## config.mk

```make
export PLATFORM = ihp-sg13g2
export DESIGN_NAME = serial_comparator_ctrl_flat
export DESIGN_NICKNAME = d
export VERILOG_FILES = /design/src/rtl/serial_comparator_ctrl_if.sv /design/src/rtl/serial_comparator_ctrl.sv /design/src/flat_wrapper.sv
export SDC_FILE = /design/constraint.sdc
export NUM_CORES = 1
export LEC_CHECK = 0
export BUFFER_PORTS_ARGS = -buffer_cell sg13g2_buf_2
export CAP_MARGIN = 20
export CORE_MARGIN = 25
export CORE_UTILIZATION = 32
export CTS_BUF_LIST = sg13g2_buf_16
export DETAILED_ROUTE_END_ITERATION = 10
export PLACE_DENSITY = 0.5
export SLEW_MARGIN = 40
export SYNTH_ARGS = -nofsm -noshare
export SYNTH_HDL_FRONTEND = slang
export SYNTH_SLANG_ARGS = --single-unit
```

## constraint.sdc

```tcl
create_clock -name clk -period 1 [get_ports clk]
set_input_delay 0.05 -clock clk [delete_from_list [all_inputs] [get_ports clk]]
set_output_delay 0.05 -clock clk [all_outputs]
set_load 0.1 [all_outputs]
```

## src/rtl/serial_comparator_ctrl_if.sv

```systemverilog
// Request/response bundle between a datapath requester and the serial comparator.
// The master side raises start with operands; the slave side reports busy/done/result.
interface serial_comparator_ctrl_if #(
    parameter int WIDTH = 8
);
    localparam int CW = $clog2(WIDTH + 1);

    logic             start;
    logic [WIDTH-1:0] a;
    logic [WIDTH-1:0] b;
    logic             busy;
    logic             done;
    logic [2:0]       c;
    logic [CW-1:0]    count;

    modport master (output start, a, b, input busy, done, c, count);
    modport slave  (input start, a, b, output busy, done, c, count);
endinterface

```

## src/rtl/serial_comparator_ctrl.sv

```systemverilog
// MSB-first bit-serial magnitude comparator built around one 1-bit compare slice.
// Stops at the first differing bit and reports a one-hot {gt,eq,lt} with a done pulse.
module serial_comparator_ctrl #(
    parameter int WIDTH = 8
) (
    input  logic                   clk,
    input  logic                   rst,
    serial_comparator_ctrl_if.slave bus
);
    localparam int CW = $clog2(WIDTH + 1);

    localparam logic [1:0] S_IDLE = 2'd0;
    localparam logic [1:0] S_RUN  = 2'd1;
    localparam logic [1:0] S_DONE = 2'd2;

    logic [1:0]       state;
    logic [WIDTH-1:0] a_sr;
    logic [WIDTH-1:0] b_sr;
    logic [CW-1:0]    n;
    logic [2:0]       c_q;
    logic [CW-1:0]    count_q;

    // 1-bit comparator slice, encoding {a>b, a==b, a<b}
    logic       a_msb;
    logic       b_msb;
    logic [2:0] slice;

    assign a_msb = a_sr[WIDTH-1];
    assign b_msb = b_sr[WIDTH-1];
    assign slice = {a_msb & ~b_msb, ~(a_msb ^ b_msb), ~a_msb & b_msb};

    // NOTE: sequential state uses non-blocking assignments so every register
    // samples pre-edge values; blocking here would create order-dependent races.
    always_ff @(posedge clk or posedge rst) begin
        if (rst) begin
            state   <= S_IDLE;
            a_sr    <= '0;
            b_sr    <= '0;
            n       <= '0;
            c_q     <= 3'b000;
            count_q <= '0;
        end else begin
            case (state)
                S_IDLE: begin
                    if (bus.start) begin
                        a_sr  <= bus.a;
                        b_sr  <= bus.b;
                        n     <= '0;
                        state <= S_RUN;
                    end
                end
                S_RUN: begin
                    n <= n + CW'(1);
                    if (slice[2] || slice[0]) begin
                        c_q     <= slice;
                        count_q <= n + CW'(1);
                        state   <= S_DONE;
                    end else if (n == CW'(WIDTH - 1)) begin
                        c_q     <= 3'b010;
                        count_q <= CW'(WIDTH);
                        state   <= S_DONE;
                    end else begin
                        a_sr <= a_sr << 1;
                        b_sr <= b_sr << 1;
                    end
                end
                S_DONE:  state <= S_IDLE;
                // Unused encoding recovers to IDLE instead of locking up
                default: state <= S_IDLE;
            endcase
        end
    end

    // Status decoded from state only; no combinational path from start/a/b
    assign bus.busy  = (state == S_RUN);
    assign bus.done  = (state == S_DONE);
    assign bus.c     = c_q;
    assign bus.count = count_q;
endmodule

```

## src/flat_wrapper.sv

```systemverilog
// flat-port wrapper written by rule: the top's interface ports become plain ports
module serial_comparator_ctrl_flat 
#(
    parameter int WIDTH = 8
)
  (clk, rst, bus_start, bus_a, bus_b, bus_busy, bus_done, bus_c, bus_count);
  serial_comparator_ctrl_if #(.WIDTH(WIDTH)) bus_i ();
  input  logic clk;
  input  logic rst;
  input wire logic [$bits(bus_i.start)-1:0] bus_start;
  input wire logic [$bits(bus_i.a)-1:0] bus_a;
  input wire logic [$bits(bus_i.b)-1:0] bus_b;
  output wire logic [$bits(bus_i.busy)-1:0] bus_busy;
  output wire logic [$bits(bus_i.done)-1:0] bus_done;
  output wire logic [$bits(bus_i.c)-1:0] bus_c;
  output wire logic [$bits(bus_i.count)-1:0] bus_count;
  assign bus_i.start = bus_start;
  assign bus_i.a = bus_a;
  assign bus_i.b = bus_b;
  assign bus_busy = bus_i.busy;
  assign bus_done = bus_i.done;
  assign bus_c = bus_i.c;
  assign bus_count = bus_i.count;
  serial_comparator_ctrl #(.WIDTH(WIDTH)) u_core (.clk(clk), .rst(rst), .bus(bus_i));
endmodule
```

==> results of run 1 <==
==> flip-flops by register name (all words and copies together) (netlist names) <==
register / cells
u_core.bus.c: 3
u_core.b_sr: 8
u_core.n: 4
u_core.bus.count: 4
u_core.a_sr: 8
u_core.state: 2
==> cell type report <==
class	count	area share, %
Timing Repair Buffer	68	17.4
Multi-Input combinational cell	131	35.6
Sequential cell	29	33.9
Clock buffer	9	9.69
Inverter	17	3.06
Clock inverter	3	0.388
==> worst register-to-register path, stage delays in order (launching register included) <==
cell      delay [ns]
dfrbpq_2        0.18
xor2_1          0.13
a21oi_2         0.17
buf_8           0.13
a21oi_1         0.06
a221oi_1        0.14
==> layer usage <==
layer	GRT usage [%]	routed length, um	vias to the layer above
Metal5	0	0	-
Metal4	0	19	0
Metal3	6.59	2700	6
Metal2	9.78	3400	647
Metal1	-	-	803
==> metrics by stage <==
step           worst slack, ns  instance area, um^2
3_3_place_gp            0.0288                 3570
5_1_grt                -0.0526                 4210
3_5_place_dp           -0.0336                 3570
6_report                0.0589                 4210
4_1_cts                 0.0205                 4010
2_1_floorplan          0.00759                 3180
==> report_power, final <==
part	internal (uW)	switching, uW	total [uW]
combinational	1520	1910	3430
sequential	2340	269	2610
clock	1310	450	1760
total	5170	2630	7800
==> timing repair <==
action / CTS / global route
resized for setup: 5 / 21
hold buffers: 0 / 0
gates cloned: 0 / 0
setup buffers: 0 / 7
setup endpoints to repair: 7 / 15
pin swaps: 0 / 7
==> worst paths after layout <==
kind | start | to
setup reg to reg | u_core.a_sr[7]$_DFFE_PP0P_ | u_core.b_sr[6]$_DFFE_PP0P_
max in group asynchronous | rst | u_core.a_sr[5]$_DFFE_PP0P_
hold reg to reg | u_core.bus.c[1]$_DFFE_PP0P_ | u_core.bus.c[1]$_DFFE_PP0P_
hold / removal | bus_b[4] | u_core.b_sr[4]$_DFFE_PP0P_
setup / recovery | u_core.a_sr[7]$_DFFE_PP0P_ | u_core.b_sr[6]$_DFFE_PP0P_
min in group asynchronous | rst | u_core.b_sr[5]$_DFFE_PP0P_
==> cell families after synthesis <==
logic type      count (synthesis)  share of synthesized area, %
xor+xnor                        3                          1.37
flops                          29                          44.8
mux                             4                          2.29
compound gates                 44                          14.1
simple gates                   80                          27.1
buf+inv                        28                          10.3
==> cells in the final DEF, fill, tap and decap left out, types with 5 or more instances in the layout <==
cell type and n:
nor2_1 15, buf_2 33, or2_2 6, o21ai_1 15, nand2b_1 10, dfrbpq_1 26, buf_8 5, nand2_2 7
buf_16 11, nand2_1 6, nor3_2 14, buf_1 25, a221oi_1 6, a21oi_1 14, nor4_2 7, inv_1 17
==> flow_summary.ini, run 1 <==
[outcome]
status = completed

[place]
dp_hpwl_um = 4690
portBuffers = 27
placedCellCount = 239
gp_congestion = 0.486

[worst_setup_path]
worst-path-buf-inv = 1
crit_type = reg2reg
worst_setup_path_start_kind = register
worstPathArrival_ns = 0.96
cp_slowest_stage_delay_ns = 0.18
endpoint_kind = register
cp_num_cells = 5
crit_required_ns = 1.02
rr_worst_depth = 5
cp_slowest_cell = dfrbpq_2
regToRegSetupSlack_ns = 0.06
crit_chain = xor2_1 -> a21oi_2 -> buf_8 -> a21oi_1 -> a221oi_1
crit_fanout = 5
cp_top_family = compound AO/OA/AOI/OAI gates

[synthesis]
ys_seq_area_share_pct = 44.8
ys_ff_latch = 29
synth_top_area_share_pct = 44.8
synth_cells = 188
synth_area_leader_cell = dfrbpq_1
synth.area.top_cells = dfrbpq_1, a21oi_1, nor3_2, o21ai_1, nor4_2
ys_top_cells_by_count = dfrbpq_1, a21oi_1, nor2_1, inv_1, o21ai_1
ys_warn_count = 1
yosysMostFrequentCell = dfrbpq_1
syn_area_per_cell_um2 = 16.9
synthesis.nets = 207
syn-cell-area_mm2 = 0.00317
postSynth.topFlopCell = dfrbpq_1
synth.distinct_cells = 34

[timing]
whs_ns = 0.0780
post-route-min-period_ns = 0.941
finalSetupTns_ns = 0
setup_violations = 0
report.final.slew_viol_count = 0
grt_setup_unrepaired = true
tightestPinTransition_ns = 0.217
timing.fmax_ghz = 1.06
fin_crit_sh_pct = 94.1
maxSlewHeadroom_pct = 91.4
skew_ns = 0.00423
drv_fanout = 0
hold_violations = 0

[die]
placementRows = 25
start_util_pct = 33.9
die_w_um = 150
core-area_mm2 = 0.00934
dieArea_mm2 = 0.0224
fp.dieH_um = 150
io_pins = 28
n_tap_cell = 0

[clock_network]
path_clk_slew_ns = 0.02
clkLatencyLatePin_ns = 0.16
htree_levels = 3
cts_sinks = 29
cts_buffer_depth = 2
numCtsBuffers = 9
tritoncts = built
cts_root_buffer = buf_16

[drt]
first_pass_iters = 4
drc = 0
wire_per_inst_um = 23.8
vias_per_cell = 5.67
wl_um = 6120
drt_iter0_drc = 75
vias = 1456
antenna_left = 0

[worst_hold_path]
holdCritPathClass = in2reg
hold-path-cell-count = 3

[layout]
syn2layout_area_growth_pct = 32.9
fin_util_pct = 45.1
stdcell_count = 257
regArea_mm2 = 0.00143
multi_input_area_mm2 = 0.00150
fin_nets = 275
num_antenna_cells = 0
nFillCells = 572
drive_above_1_share_pct = 39.3

[global_route]
antenna_found_initial = 0
grt_first_pass_wirelength_um = 9810
grt_pass1_vias = 1592
grtUsageTotal_pct = 4.00
grt_max_degree = 9
grt_overflow = 0

[power_and_ir_drop]
irDropWorstVdd_uv = 14100
p_leak_uw = 0.351
p_total_uw = 7800
power_density_mw_per_mm2 = 1850

[flow_run]
max_cap_viol_count = 0
(Power assumes the default switching activity.)
==> run 2, diff against run 1 <==
Settings changed: PLACE_DENSITY 0.5 to not set.
==> run 2 against run 1 <==
  * Sequential power hardly changed
  * Fmax hardly changed
  * Largest cell class unchanged
  * Core utilization is 1.9 points lower
  * Via count is 0.41% higher
  * First-iteration DRC count is 24% lower
  * Global-route usage hardly changed
  * Clock skew is 0.0025 ns lower
==> flow_summary.ini, run 2 (synthesis results as in run 1) <==
[outcome]
status = completed

[timing]
finalSetupTns_ns = 0
report.final.slew_viol_count = 0
hold_violations = 0
whs_ns = 0.0795
tightestPinTransition_ns = 0.238
timing.fmax_ghz = 1.06
setup_violations = 0
maxSlewHeadroom_pct = 90.5
drv_fanout = 0
fin_crit_sh_pct = 94.0
skew_ns = 0.00171
grt_setup_unrepaired = true
post-route-min-period_ns = 0.940

[drt]
antenna_left = 0
wire_per_inst_um = 23.8
vias = 1462
drt_iter0_drc = 57
vias_per_cell = 5.78
drc = 0
wl_um = 6020
first_pass_iters = 4

[power_and_ir_drop]
irDropWorstVdd_uv = 8960
comb_power_share_pct = 41.3
seq_power_share_pct = 34.9
p_sw_uw = 2510
intPower_uw = 4880
p_sw_share_pct = 33.9
power_density_mw_per_mm2 = 1830
p_leak_uw = 0.361
pwr-share-clk_pct = 23.8

[worst_setup_path]
regToRegSetupSlack_ns = 0.06
crit_type = reg2reg
worstPathArrival_ns = 0.98
cp_slowest_stage_delay_ns = 0.19
endpoint = u_core.a_sr[5]$_DFFE_PP0P_
endpoint_kind = register
crit_fanout = 8
crit_start = u_core.a_sr[7]$_DFFE_PP0P_
crit_required_ns = 1.04
cp_slowest_cell = a21o_2
rr_startpoint = u_core.a_sr[7]$_DFFE_PP0P_
r2r-end = u_core.a_sr[5]$_DFFE_PP0P_
worst_setup_path_start_kind = register
rr_worst_depth = 5
crit_chain = xor2_1 -> a21o_2 -> buf_4 -> nor3_1 -> nor4_2

[place]
portBuffers = 27
gp_congestion = 0.489
dp_hpwl_um = 4670
placedCellCount = 239

[layout]
layout_commonest_cell = buf_2
fin_util_pct = 43.1
multi_input_area_mm2 = 0.00143
reg.largest.list = u_core.a_sr: 8 flops, u_core.b_sr: 8 flops
stdcell_count = 253
layout_common_cells = buf_2, dfrbpq_1, buf_1
nFillCells = 573
syn2layout_area_growth_pct = 27.2
drive_above_1_share_pct = 34.4
fin_nets = 271
regArea_mm2 = 0.00143
num_antenna_cells = 0

[clock_network]
numCtsBuffers = 9
hold_buffers = 0
tritoncts = built
path_clk_slew_ns = 0.02
cts_buffer_depth = 2
clkLatencyLatePin_ns = 0.16
cts_sinks = 29
cts_root_buffer = buf_16
htree_levels = 3

[global_route]
grt_max_degree = 9
busiest_layer = Metal2
grt_pass1_vias = 1571
grt_use_metal2_pct = 8.99
grt_overflow = 0
grt_first_pass_wirelength_um = 9660
metal3_usage_pct = 7.02
antenna_found_initial = 0
grtUsageTotal_pct = 3.95
gr-usage-metal4_pct = 0

[die]
fp.dieH_um = 150
start_util_pct = 33.9
io_pins = 28
dieArea_mm2 = 0.0224
core-area_mm2 = 0.00934
n_tap_cell = 0
die_w_um = 150
placementRows = 25

[worst_hold_path]
holdCritPathClass = in2reg

[flow_run]
max_cap_viol_count = 0
-- run 2: changes by cell type in the layout (fill, tap and decap cells not counted), moves of 3 or more --
cell,change
nor3_1,+5
a21oi_1,+3
a21oi_2,-3
buf_8,-3
nor3_2,-5
-- run 2: power by group through the flow --
stage,Combinational [uW],Clock (uW),Sequential (uW)
6_report,3050,1760,2580
5_1_grt,3320,1830,2630
4_1_cts,3020,1780,2580
3_5_place_dp,3010,0,2580
3_3_place_gp,2960,0,2580
2_1_floorplan,1960,0,2980
-- run 2: metrics by stage --
stage,power (uW),instance area [um^2],setup WS (ns)
floorplan,4930,3180,0.00759
global route,7780,4030,-0.00412
finish,7390,4030,0.0596
detailed placement,5590,3570,0.0197
global placement,5550,3570,0.0397
CTS,7380,4000,0.0128
-- run 2: metal layers --
metal,wire (um),part of all wire [%]
Metal5,0,0
Metal4,50,0.83
Metal2,3100,51
Metal3,2870,48
-- run 2: worst max-delay path, delay by kind of cell, from the launching register on --
family,cells,cell delay (ns)
AO/OA/AOI/OAI,1,0.19
buffers and inverters,1,0.12
flip-flops,1,0.18
XOR/XNOR,1,0.13
AND/OR/NAND/NOR,2,0.20
-- run 2: final cells by class --
type | count | area share [%]
multi-input combinational | 131 | 35.4
clock inverter | 3 | 0.405
timing repair buffer | 64 | 15.5
clock buffer | 9 | 10.1
inverter | 17 | 3.20
sequential | 29 | 35.4
-- run 2: timing repair --
action | 4_1_cts | 5_1_grt
gates cloned | 0 | 0
endpoints found under the setup margin | 2 | 14
resized for setup | 2 | 5
pin swaps | 0 | 2
setup buffers | 0 | 2
-- run 2: worst min-delay path by stage --
stage                  start                          to  depth (start not counted)
floorplan           bus_b[2]  u_core.b_sr[2]$_DFFE_PP0P_                          2
global placement    bus_b[4]  u_core.b_sr[4]$_DFFE_PP0P_                          3
detailed placement  bus_b[2]  u_core.b_sr[2]$_DFFE_PP0P_                          3
CTS                 bus_b[2]  u_core.b_sr[2]$_DFFE_PP0P_                          3
global route        bus_b[5]  u_core.b_sr[5]$_DFFE_PP0P_                          3
finish              bus_b[2]  u_core.b_sr[2]$_DFFE_PP0P_                          3
==> run 3, diff against run 2 <==
Settings changed: PLACE_DENSITY_LB_ADDON set to 0.1.
==> run 3 against run 2 <==
  * Sequential share of layout area down 0.94 points
  * Fmax down 2.5%
  * First-iteration DRC count up 14%
  * Critical path type unchanged
  * Critical path depth up 1
  * Highest routed layer unchanged
==> flow_summary.ini, run 3 (synthesis results as in run 1) <==
[outcome]
status = completed

[place]
dp_hpwl_um = 4960
gp_congestion = 0.494
portBuffers = 27
place_area_mm2 = 0.00359

[layout]
layout_commonest_cell = buf_2
num_antenna_cells = 0
layout_common_cells = buf_2, dfrbpq_1, buf_1
fin_nets = 277
reg.largest.list = u_core.a_sr: 8 flops, u_core.b_sr: 8 flops
drive_above_1_share_pct = 36.7
fin_area_mm2 = 0.00414
fin_util_pct = 44.3
syn2layout_area_growth_pct = 30.5

[die]
io_pins = 28
die_w_um = 150
start_util_pct = 33.9
dieArea_mm2 = 0.0224
n_tap_cell = 0
core-area_mm2 = 0.00934
fp.dieH_um = 150
placementRows = 25

[clock_network]
cts_buffer_depth = 2
path_clk_slew_ns = 0.02
cts_root_buffer = buf_16
htree_levels = 3
hold_buffers = 0
tritoncts = built
cts_sinks = 29
numCtsBuffers = 9
clkLatencyLatePin_ns = 0.16

[worst_setup_path]
rr_startpoint = u_core.a_sr[7]$_DFFE_PP0P_
crit_required_ns = 1.02
endpoint_kind = register
worstPathArrival_ns = 0.99
crit_type = reg2reg
cp_slowest_stage_delay_ns = 0.18
cp_slowest_cell = dfrbpq_1
crit_chain = xor2_1 -> a21oi_2 -> buf_2 -> buf_1 -> nor3_1 -> nor4_1
rr_worst_depth = 6
crit_fanout = 3
r2r-end = u_core.a_sr[7]$_DFFE_PP0P_
regToRegSetupSlack_ns = 0.04
worst_setup_path_start_kind = register

[power_and_ir_drop]
p_leak_uw = 0.353
power_density_mw_per_mm2 = 1860
p_sw_uw = 2630
seq_power_share_pct = 33.7
pwr-share-clk_pct = 23.0
p_sw_share_pct = 34.2
irDropWorstVdd_uv = 14500
intPower_uw = 5060
comb_power_share_pct = 43.3

[drt]
vias = 1513
antenna_left = 0
drt_iter0_drc = 65
vias_per_cell = 5.84
wire_per_inst_um = 25.4
drc = 0
wl_um = 6580
first_pass_iters = 4

[timing]
tightestPinTransition_ns = 0.217
maxSlewHeadroom_pct = 91.3
post-route-min-period_ns = 0.964
hold_violations = 0
fin_crit_sh_pct = 96.4
grt_setup_unrepaired = true
setup_violations = 0
skew_ns = 0.00590
report.final.slew_viol_count = 0
timing.fmax_ghz = 1.04
drv_fanout = 0

[worst_hold_path]
hold-path-cell-count = 3
holdCritPathClass = in2reg
hp-start = bus_b[4]
holdPathEnd = u_core.b_sr[4]$_DFFE_PP0P_

[global_route]
grt_max_degree = 9
grt_pass1_vias = 1646
grt_overflow = 0
grtUsageTotal_pct = 4.25
grt_first_pass_wirelength_um = 10300
antenna_found_initial = 0

[flow_run]
max_cap_viol_count = 0
[run 3: changes by cell type in the layout (fill, tap and decap cells not counted)]
cell and change:
nand2_1 -2, dfrbpq_1 +1, buf_8 +3, buf_2 +4, nand2_2 +2, dfrbpq_2 -1, buf_1 -1
[run 3: power groups by stage]
stage	Combinational, uW	Clock, uW	Sequential [uW]
after floorplan	1960	0	2980
after global placement	2960	0	2580
after detailed placement	2990	0	2600
after CTS	3070	1790	2590
after global routing	3630	1850	2640
final	3330	1770	2590
[run 3: metal layers]
layer | share of wire (%) | routed length [um] | track usage, % | vias to the layer above
Metal5 | 0 | 0 | 0 | -
Metal1 | - | - | - | 814
Metal2 | 55 | 3600 | 10.2 | 688
Metal4 | 0.64 | 42 | 0 | 0
Metal3 | 45 | 2940 | 7.13 | 11
[run 3: cell type report]
| cell class | count | area (um^2) |
|---|---|---|
| Clock buffer | 9 | 408 |
| Clock inverter | 3 | 16.3 |
| Fill cell | 588 | 5210 |
| Inverter | 17 | 129 |
| Multi-Input combinational cell | 131 | 1440 |
| Sequential cell | 29 | 1420 |
| Timing Repair Buffer | 70 | 724 |
[run 3: worst max-delay path: cells and delay by family (launching register included)]
family,cells,cell delay [ns]
AOI/OAI and AO/OA,1,0.13
xor gates and xnor gates,1,0.13
buffers and inverters,2,0.21
DFF,1,0.18
and+or+nand+nor,2,0.18
[run 3: per-stage QoR]
stage | power (uW) | hold WS [ns] | std cells | setup WS, ns | setup TNS, ns
after floorplan | 4930 | 0.169 | 188 | 0.00759 | 0
after global placement | 5540 | 0.241 | 241 | 0.0512 | 0
after detailed placement | 5590 | 0.241 | 241 | -0.00406 | -0.00577
after CTS | 7450 | 0.0523 | 255 | 0.00203 | 0
after global routing | 8120 | 0.0586 | 259 | -0.0554 | -0.222
final | 7690 | 0.0776 | 259 | 0.0359 | 0
[run 3: timing repair]
action,4_1_cts,5_1_grt
endpoints found under the setup margin,7,22
hold endpoints to repair,0,0
pin swaps,0,4
resized for setup,2,13
setup buffers,3,4
[run 3: worst max path at each step]
stage,endpoint,cells past startpoint,startpoint
detailed placement,u_core.b_sr[4]$_DFFE_PP0P_,5,u_core.b_sr[7]$_DFFE_PP0P_
finish,u_core.a_sr[7]$_DFFE_PP0P_,6,u_core.a_sr[7]$_DFFE_PP0P_
global route,u_core.a_sr[7]$_DFFE_PP0P_,6,u_core.b_sr[7]$_DFFE_PP0P_
global placement,u_core.b_sr[5]$_DFFE_PP0P_,5,u_core.state[1]$_DFFE_PP0P_
CTS,u_core.b_sr[3]$_DFFE_PP0P_,5,u_core.b_sr[7]$_DFFE_PP0P_
floorplan,u_core.bus.count[1]$_DFFE_PP0P_,5,u_core.state[1]$_DFFE_PP0P_
